`config.mk`:
```
export PLATFORM = asap7
export DESIGN_NAME = uart_tx_frame
export DESIGN_NICKNAME = d
export VERILOG_FILES = /design/src/rtl/uart_tx_pkg.sv /design/src/rtl/uart_bit_timer.sv /design/src/rtl/uart_tx_frame.sv
export SDC_FILE = /design/constraint.sdc
export NUM_CORES = 1
export LEC_CHECK = 0
export BUFFER_PORTS_ARGS = -buffer_cell BUFx2_ASAP7_75t_R
export CORE_UTILIZATION = 60
export CORNER = TC
export CTS_BUF_LIST = BUFx16f_ASAP7_75t_R
export DETAILED_ROUTE_END_ITERATION = 8
export PLACE_DENSITY = 0.83
export SLEW_MARGIN = 10
export SYNTH_ARGS = -nofsm -noshare
export SYNTH_HDL_FRONTEND = slang
export SYNTH_HIERARCHICAL = 1
export SYNTH_MINIMUM_KEEP_SIZE = 0
export SYNTH_SLANG_ARGS = --single-unit
```
`constraint.sdc`:
```
# times in ps, capacitances in fF
create_clock -name clk -period 604 [get_ports clk]
set_input_delay 120.8 -clock clk [delete_from_list [all_inputs] [get_ports clk]]
set_output_delay 120.8 -clock clk [all_outputs]
set_load 0.5 [all_outputs]
```
`src/rtl/uart_tx_pkg.sv`:
```
// Shared types and helpers for the UART serialiser: FSM states, parity modes,
// frame-length clamping and stop-bit duration.
package uart_tx_pkg;

  typedef enum logic [2:0] {
    ST_IDLE,
    ST_START,
    ST_DATA,
    ST_PARITY,
    ST_STOP
  } tx_state_t;

  // Parity mode is {sticky_parity, eps}
  localparam logic [1:0] PAR_ODD   = 2'b00;
  localparam logic [1:0] PAR_EVEN  = 2'b01;
  localparam logic [1:0] PAR_MARK  = 2'b10;
  localparam logic [1:0] PAR_SPACE = 2'b11;

  localparam int unsigned MIN_LEN = 5;

  function automatic int unsigned clamp_len(input int unsigned len, input int unsigned max_len);
    int unsigned r;
    r = len;
    if (len < MIN_LEN) r = MIN_LEN;
    else if (len > max_len) r = max_len;
    return r;
  endfunction

  // 1.5 stop bits only apply to 5-bit frames; other lengths get 2 with stb set.
  function automatic int unsigned stop_ticks(input logic stb, input int unsigned len,
                                             input int unsigned ovs);
    int unsigned r;
    r = ovs;
    if (stb) r = (len == MIN_LEN) ? (3 * ovs) / 2 : 2 * ovs;
    return r;
  endfunction

  function automatic logic parity_bit(input logic [1:0] mode, input logic x);
    logic r;
    case (mode)
      PAR_ODD:  r = ~x;
      PAR_EVEN: r = x;
      PAR_MARK: r = 1'b1;
      default:  r = 1'b0;
    endcase
    return r;
  endfunction

endpackage

```
`src/rtl/uart_bit_timer.sv`:
```
// Down-counter paced by baud_pulse; done marks the final tick of a loaded
// interval. Shared between the TX and RX paths.
module uart_bit_timer #(
  parameter int CNT_W = 5
) (
  input  logic             clk,
  input  logic             rst_n,
  input  logic             tick,
  input  logic             load,
  input  logic [CNT_W-1:0] load_val,
  output logic             done
);

  logic [CNT_W-1:0] cnt_q, cnt_d;

  // A load on the same edge as a tick wins, so back-to-back intervals chain
  always_comb begin
    cnt_d = cnt_q;
    if (load) cnt_d = load_val;
    else if (tick && (cnt_q != '0)) cnt_d = cnt_q - CNT_W'(1);
  end

  always_ff @(posedge clk or negedge rst_n) begin
    if (!rst_n) cnt_q <= '0;
    else        cnt_q <= cnt_d;
  end

  assign done = tick && (cnt_q == '0);

endmodule

```
`src/rtl/uart_tx_frame.sv`:
```
// UART frame serialiser: start, 5..DATA_W data bits LSB first, optional parity,
// 1/1.5/2 stop bits. Define UART_AUTO_CTS_EN to gate frame loads on cts_n.
module uart_tx_frame
  import uart_tx_pkg::*;
#(
  parameter int OVS    = 16,
  parameter int DATA_W = 8,
  parameter int LEN_W  = $clog2(DATA_W + 1)
) (
  input  logic              clk,
  input  logic              rst_n,
  input  logic              baud_pulse,
  input  logic [DATA_W-1:0] din,
  input  logic              din_valid,
  input  logic [LEN_W-1:0]  len,
  input  logic              pen,
  input  logic              eps,
  input  logic              sticky_parity,
  input  logic              stb,
  input  logic              set_break,
`ifdef UART_AUTO_CTS_EN
  input  logic              cts_n,
`endif
  output logic              pop,
  output logic              sreg_empty,
  output logic              busy,
  output logic              tx
);

  localparam int CNT_W = $clog2(2 * OVS);
  localparam logic [CNT_W-1:0] BIT_TICKS = CNT_W'(OVS - 1);

  tx_state_t         state_q, state_d;
  logic [DATA_W-1:0] shreg_q, shreg_d;
  logic [LEN_W-1:0]  len_q, len_d;
  logic [LEN_W-1:0]  bitcnt_q, bitcnt_d;
  logic              stb_q, stb_d;
  logic              pen_q, pen_d;
  logic              par_q, par_d;
  logic              line_q, line_d;
  logic              busy_q, busy_d;
  logic              empty_q, empty_d;
  logic              pop_q, pop_d;
  logic              tx_q;

  logic              can_load;
  logic              do_load;
  logic              bit_done;
  logic              tmr_load;
  logic [CNT_W-1:0]  tmr_val;
  logic [CNT_W-1:0]  stop_val;
  logic [LEN_W-1:0]  len_clamped;
  logic [DATA_W-1:0] data_mask;
  logic              load_parity;

`ifdef UART_AUTO_CTS_EN
  assign can_load = din_valid & ~cts_n;
`else
  assign can_load = din_valid;
`endif

  assign len_clamped = LEN_W'(clamp_len(32'(len), 32'(DATA_W)));

  // Parity covers only the bits actually sent, so mask by the clamped length
  for (genvar gi = 0; gi < DATA_W; gi++) begin : g_mask
    assign data_mask[gi] = (LEN_W'(gi) < len_clamped);
  end

  assign load_parity = parity_bit({sticky_parity, eps}, ^(din & data_mask));
  assign stop_val    = CNT_W'(stop_ticks(stb_q, 32'(len_q), 32'(OVS)) - 32'd1);

  uart_bit_timer #(
    .CNT_W (CNT_W)
  ) u_bit_timer (
    .clk      (clk),
    .rst_n    (rst_n),
    .tick     (baud_pulse),
    .load     (tmr_load),
    .load_val (tmr_val),
    .done     (bit_done)
  );

  always_comb begin
    state_d  = state_q;
    shreg_d  = shreg_q;
    len_d    = len_q;
    bitcnt_d = bitcnt_q;
    stb_d    = stb_q;
    pen_d    = pen_q;
    par_d    = par_q;
    line_d   = line_q;
    busy_d   = busy_q;
    empty_d  = empty_q;
    pop_d    = 1'b0;
    tmr_load = 1'b0;
    tmr_val  = '0;
    do_load  = 1'b0;

    unique case (state_q)
      ST_IDLE: begin
        if (baud_pulse && can_load) do_load = 1'b1;
      end
      ST_START: begin
        if (bit_done) begin
          state_d  = ST_DATA;
          line_d   = shreg_q[0];
          shreg_d  = shreg_q >> 1;
          bitcnt_d = LEN_W'(1);
          tmr_load = 1'b1;
          tmr_val  = BIT_TICKS;
        end
      end
      ST_DATA: begin
        if (bit_done) begin
          tmr_load = 1'b1;
          if (bitcnt_q == len_q) begin
            if (pen_q) begin
              state_d = ST_PARITY;
              line_d  = par_q;
              tmr_val = BIT_TICKS;
            end else begin
              state_d = ST_STOP;
              line_d  = 1'b1;
              empty_d = 1'b1;
              tmr_val = stop_val;
            end
          end else begin
            line_d   = shreg_q[0];
            shreg_d  = shreg_q >> 1;
            bitcnt_d = bitcnt_q + LEN_W'(1);
            tmr_val  = BIT_TICKS;
          end
        end
      end
      ST_PARITY: begin
        if (bit_done) begin
          state_d  = ST_STOP;
          line_d   = 1'b1;
          empty_d  = 1'b1;
          tmr_load = 1'b1;
          tmr_val  = stop_val;
        end
      end
      ST_STOP: begin
        // The final stop tick doubles as the load tick: no idle gap between frames
        if (bit_done) begin
          if (can_load) begin
            do_load = 1'b1;
          end else begin
            state_d = ST_IDLE;
            busy_d  = 1'b0;
          end
        end
      end
      default: state_d = ST_IDLE;
    endcase

    if (do_load) begin
      state_d  = ST_START;
      shreg_d  = din;
      len_d    = len_clamped;
      stb_d    = stb;
      pen_d    = pen;
      par_d    = load_parity;
      bitcnt_d = '0;
      line_d   = 1'b0;
      busy_d   = 1'b1;
      empty_d  = 1'b0;
      pop_d    = 1'b1;
      tmr_load = 1'b1;
      tmr_val  = BIT_TICKS;
    end
  end

  always_ff @(posedge clk or negedge rst_n) begin
    if (!rst_n) begin
      state_q  <= ST_IDLE;
      shreg_q  <= '0;
      len_q    <= '0;
      bitcnt_q <= '0;
      stb_q    <= 1'b0;
      pen_q    <= 1'b0;
      par_q    <= 1'b0;
      line_q   <= 1'b1;
      busy_q   <= 1'b0;
      empty_q  <= 1'b1;
      pop_q    <= 1'b0;
      tx_q     <= 1'b1;
    end else begin
      state_q  <= state_d;
      shreg_q  <= shreg_d;
      len_q    <= len_d;
      bitcnt_q <= bitcnt_d;
      stb_q    <= stb_d;
      pen_q    <= pen_d;
      par_q    <= par_d;
      line_q   <= line_d;
      busy_q   <= busy_d;
      empty_q  <= empty_d;
      pop_q    <= pop_d;
      // Break masks the line without stalling the frame underneath
      tx_q     <= line_q & ~set_break;
    end
  end

  assign pop        = pop_q;
  assign sreg_empty = empty_q;
  assign busy       = busy_q;
  assign tx         = tx_q;

endmodule

```
==> Yosys cells after proc, flatten, opt, wreduce, memory -nomap -nowiden <==
Index checks and enable logic that the tools add are counted.
{ "classes": {"add_sub_neg": 3, "n_lt_le_gt_ge": 10, "eq_ne": 18, "n_mux": 57, "bitwise_logic": 4, "reduce_logical": 20} }
{ "op_table": {"columns": ["cell", "n"], "rows": [
  ["$mux 5", 9],
  ["$mux 8", 4],
  ["$mux 4", 7],
  ["$mux 3", 8],
  ["$ne 3x3->1 const B", 8],
  ["$mux 1", 21],
  ["$lt 3x4->1 const A", 4],
  ["$pmux 8 s2", 1],
  ["$pmux 3 s5", 1],
  ["$pmux 5 s3", 1],
  ["$sub 5x1->5 const B", 2],
  ["$and 8x8->8", 1],
  ["$lt 1x4->1 const A", 2],
  ["$lt 2x4->1 const A", 2],
  ["$pmux 4 s2", 1],
  ["$reduce_and 4->1", 2],
  ["$reduce_xor 8->1", 1],
  ["$reduce_and 7->1", 1],
  ["$eq 3x2->1 const B", 2],
  ["$pmux 1 s3", 2],
  ["$reduce_bool 2->1", 3],
  ["$reduce_bool 3->1", 2],
  ["$logic_not 5->1", 1],
  ["$reduce_and 5->1", 1],
  ["other kinds (21)", 25]
]} }
{ "totals": {"ff_bits": 32, "input_bits": 21, "out_inout_bits": 4, "wordCells": 125} }

==> Depth between registers and ports, before layout <==
{ "logic_depth": {"depth_word": 10, "depth_mapped": 11} }

==> Cells and area by module <==
Netlist, hierarchy kept.
{ "by_module_without_submodules": {"columns": ["module", "instances", "cells_per_inst", "area_each_um2", "seq_area_each_um2"], "rows": [
  ["uart_tx_frame", 1, 179, 24.538, 10.235],
  ["uart_bit_timer", 1, 32, 4.622, 1.895]
]} }

==> Worst setup path before layout <==
No wires, ideal clock.
{ "synth_path": {"kind": "input-to-reg", "start": "in baud_pulse", "end": "reg u_bit_timer.cnt_q[0]", "setup_time_ps": 22.8, "arrival_ps": 430.9, "setup_slack_ps": 150.3, "path_stages": 11, "path_buffers": 2, "path_cell_list": "AND4x2 AND3x1 INVx1 OA21x2 OR2x2 BUFx2 NAND2x1 BUFx3 INVx1 OA211x2 AOI21x1"} }
{ "synth_between": {"elab_chain_len": 5, "word_cells_on_any_way": 16, "classes_between": "mux: 12; reduce/logical: 4"} }
{ "synth_rtl": {"columns": ["element", "line_no", "source"], "rows": [
  ["start: declaration", "uart_tx_frame.sv:12", "input logic baud_pulse,"],
  ["$logic_and 1x1->1 *", "uart_bit_timer.sv:28", "assign done = tick && (cnt_q == '0);"],
  ["named net bit_done", "uart_tx_frame.sv:48", "logic bit_done;"],
  ["$mux 1 (on tied branches)", null, null],
  ["$pmux 1 s2 or $mux 1 (tied branches)", null, null],
  ["$mux 1 *", "uart_tx_frame.sv:158", "if (do_load) begin"],
  ["named net tmr_load", "uart_tx_frame.sv:49", "logic tmr_load;"],
  ["$mux 5 or $reduce_bool 2->1 (tied branches)", null, null],
  ["end signal: assignment", "uart_bit_timer.sv:25", "else cnt_q <= cnt_d;"],
  ["end: declaration", "uart_bit_timer.sv:14", "logic [CNT_W-1:0] cnt_q, cnt_d;"]
]} }
The timed path passes the listed nets; every way through them passes the cells marked *.
A chain may end at the register's enable or synchronous reset.

==> Final worst setup path <==
{ "layout_path": {"start": "in baud_pulse", "end": "reg bitcnt_q[1]"} }
{ "layout_between": {"elab_chain_len": 5, "word_cells_on_any_way": 11, "classes_between": "eq/ne: 3; mux: 4; reduce/logical: 4"} }
{ "layout_rtl": {"columns": ["element", "line_no", "source"], "rows": [
  ["$logic_and 1x1->1 *", "uart_bit_timer.sv:28", null],
  ["named net bit_done", "uart_tx_frame.sv:48", null],
  ["$mux 1", "uart_tx_frame.sv:146", "if (bit_done) begin"],
  ["$pmux 1 s2", "uart_tx_frame.sv:99", "unique case (state_q)"],
  ["$ne 3x3->1 (no line) or $reduce_bool 3->1 (tied branches)", null, null],
  ["$reduce_and 4->1 (no line)", null, null],
  ["end signal: assignment", "uart_tx_frame.sv:193", "bitcnt_q <= bitcnt_d;"],
  ["end: declaration", "uart_tx_frame.sv:36", "logic [LEN_W-1:0] bitcnt_q, bitcnt_d;"]
]} }
Marked as above.

==> key figures <==
Clock network
  – CTS Buffer Depth: 2
  – CTS root buf: BUFx16f
  – Hold-fix buffers at CTS: 0
  – H-tree Lvls: 2
  – # Post-CTS Setup Buffers: 0
  – Cts repair resizes: 0
  – CTS tree: built
  – Num CTS Buffers: 5
  – Clock Sinks: 32
  – Worst-path clk slew: 9 ps
  – Clock latency on the worst-skew pair: 40 ps

Power and ir drop
  – Combinational power share: 39.1%
  – Peak supply drop: 0.00217 V
  – Switching Share: 35.0%
  – Pint: 0.226 mW
  – Cell Pwr Density: 10100 nW/um^2
  – Pwr Total: 0.348 mW
  – Leakage: 23.4 nW
  – Psw: 0.122 mW
  – Clock share of power: 24.2%
  – Sequential share of power: 36.8%

Critical path
  – Slowest stage delay, CP: 51 ps
  – Crit Path Category: in -> reg
  – CP arrival: 476 ps
  – Worst path slowest cell: INVx2
  – Crit end category: flop
  – Most frequent cell on the critical path: OR2x2
  – Crit path max fanout: 21
  – Startpoint Class: primary input
  – Crit path cell chain: BUFx2 -> AND4x2 -> AND3x1 -> INVx1 -> OA21x2 -> OR2x2 -> INVx2 -> OR2x2 -> AND4x1 -> AO21x2
  – Req. time, crit path: 624 ps

Floorplanning
  – Die Ht: 8.97 um
  – Die area: 80.5 um^2
  – Initial Util: 62.5%
  – Placeable Area: 46.7 um^2
  – Horiz. Die Dim: 8.97 um
  – Placement row count: 25
  – Top-Level Pins: 25

Timing
  – Final worst setup slack: 148 ps
  – RSZ-0062 raised after global routing: no
  – Clock Skew: 2.21 ps
  – Relative slew slack: 53.9%
  – Final Hold Viols: 0
  – Crit path time final: 456 ps
  – Fmax: 2190 MHz
  – Pins over their slew limit: 0
  – Tcrit/Tclk final: 75.5%
  – Final hold slack: 59.1 ps
  – Final setup fails: 0
  – Setup TNS: 0 ps
  – Worst-Margin Slew: 147 ps

Synth
  – Distinct cells, synth: 32
  – Complex-gate fraction of the synthesized area: 24.2%
  – Sequential fraction of the synthesis area: 41.6%
  – Yosys warns: 33
  – Share of synthesized cell area in full adder, half adder and majority cells: 0%
  – Post-Syn Area per Cell: 0.138 um^2
  – Post-Syn Instances: 211
  – Xor-xnor portion of the synthesized cell area: 6.15%
  – Synthesized flop and latch total: 32
  – Simple-Gate Fraction of Synth Area: 19.4%
  – Main combinational cell family by area after synthesis: compound AO/OA/AOI/OAI gates
  – Mapped cell area: 29.2 um^2

Cells and area
  – Non-Filler Instances: 312
  – Fill count: 233
  – Most frequent cells in the layout: INVx1 (32), DFFASRHQNx1 (32), TIEHIx1 (32), BUFx2 (24), AO21x1 (20)
  – P&R area growth vs syn: 17.9%
  – # diodes: 0
  – Utilization after layout: 73.7%
  – Register area: 12.1 um^2
  – Footprint of the multi-input gates: 14.5 um^2
  – Share of layout cells above drive strength 1: 26.0%
  – # nets final: 283
  – Post-route cell area: 34.4 um^2

Detailed routing
  – Antenna-violating nets left: 0
  – M4 WL: 55 um
  – M3 Routed Length: 235 um
  – Routed len/inst: 1.57 um
  – Via Count: 2006
  – M2 Wirelength: 180 um
  – Drc violations: 0
  – Initial DRC count: 37
  – WL final: 491 um
  – TritonRoute pass-1 iters: 4
  – Vias/cell: 6.43

Placement
  – DP Worst Slack: 103 ps
  – Port bufs: 24
  – Hpwl dp: 365 um
  – Inst Count DP: 305
  – Area after DPL: 32.7 um^2
  – Placer congestion estimate: 0.511

Global routing
  – GRT Total Usage: 8.34%
  – Remaining global-route overflow: 0
  – Vias in the first global route: 1869
  – Largest net degree at the start of global routing: 33
  – First-pass GRT wire length: 823 um

Flow run
  – Max-cap viol count: 0

Worst hold path
  – Type of the most critical hold path: reg -> reg

Run status
  – Run status: completed
==> Yosys cell counts <==
| master | n | area [um^2] |
|---|---|---|
| NOR2x1 | 10 | 0.875 |
| TIEHIx1 | 2 | 0.0875 |
| AND4x1 | 5 | 0.510 |
| OA31x2 | 2 | 0.437 |
| AO221x1 | 3 | 0.437 |
| BUFx3 | 6 | 0.525 |
| XNOR2x1 | 2 | 0.350 |
| OAI21x1 | 5 | 0.583 |
| INVx1 | 31 | 1.36 |
| AND2x2 | 2 | 0.175 |
| OA211x2 | 4 | 0.467 |
| AND3x1 | 8 | 0.700 |
| BUFx4f | 1 | 0.117 |
| XOR2x2 | 3 | 0.481 |
| INVx2 | 1 | 0.0583 |
| AND5x1 | 1 | 0.117 |
| AO22x1 | 6 | 0.787 |
| DFFASRHQNx1 | 32 | 12.1 |
| XNOR2x2 | 6 | 0.962 |
| OR3x1 | 9 | 0.787 |
| BUFx2 | 1 | 0.0729 |
| NAND2x1 | 15 | 1.31 |
| AOI211x1 | 3 | 0.525 |
| BUFx6f | 2 | 0.292 |
| AND4x2 | 4 | 0.467 |
| OR2x2 | 7 | 0.612 |
| OR4x1 | 1 | 0.102 |
| AOI21x1 | 9 | 1.05 |
| AO21x1 | 20 | 1.75 |
| AO32x1 | 1 | 0.117 |
| OA21x2 | 7 | 0.714 |
| AO21x2 | 2 | 0.204 |
==> registers in the layout, summed over array words and instances, names as in the netlist <==
| signal | flops |
|---|---|
| bitcnt_q | 4 |
| busy | 1 |
| pop | 1 |
| shreg_q | 8 |
| u_bit_timer/cnt_q | 5 |
| len_q | 4 |
| pen_q | 1 |
| line_q | 1 |
| par_q | 1 |
| tx | 1 |
| stb_q | 1 |
| sreg_empty | 1 |
| state_q | 3 |
==> cell type report <==
cell class	instances	share of cell area [%]
clock inverters	2	0.297
inverters	32	4.11
repair buffers	24	5.09
clock buffers	5	4.66
flip-flops and latches	32	35.3
well taps	50	4.24
multi-input cells	135	42.2
tie cells	32	4.07
==> power groups by stage <==
stage	Clock, mW	Combinational [mW]	Sequential (mW)
after CTS	0.0845	0.136	0.128
after global placement	0	0.133	0.128
after detailed placement	0	0.135	0.128
after global routing	0.0868	0.142	0.130
after floorplan	0	0.132	0.119
final	0.0841	0.136	0.128
==> final timing paths <==
| check | startpoint | end | slack (ps) | cells after the start |
|---|---|---|---|---|
| setup / recovery | baud_pulse | bitcnt_q[1] | 148 | 10 |
| hold / removal | sreg_empty | sreg_empty | 59 | 1 |
| max in group asynchronous | rst_n | line_q | 428 | 1 |
| hold reg to reg | sreg_empty | sreg_empty | 59 | 1 |
| min in group asynchronous | rst_n | u_bit_timer/cnt_q[0] | 104 | 1 |
| setup reg to reg | u_bit_timer/cnt_q[1] | bitcnt_q[1] | 176 | 9 |
==> layer usage <==
| layer | share of wire (%) | global-route usage [%] | up-vias |
|---|---|---|---|
| M1 | - | - | 780 |
| M2 | 37 | 18.0 | 1086 |
| M3 | 48 | 15.8 | 122 |
| M4 | 11 | 3.67 | 18 |
| M5 | 3.9 | 3.57 | 0 |
| M6 | 0 | 0 | 0 |
| M7 | 0 | 0 | - |
==> critical path, delay by kind of cell <==
kind / cells / cell delay [ps]
and+or+nand+nor: 5 / 214
AOI/OAI and AO/OA: 2 / 45
buffers and inverters: 3 / 92
==> logic make-up (layout without fill, tap and decap cells) <==
group,Yosys count,in the layout
buf+inv,42,63
other cells,2,32
compound gates,62,62
simple gates,62,62
flops,32,32
xor+xnor,11,11
(Power assumes the default switching activity.)
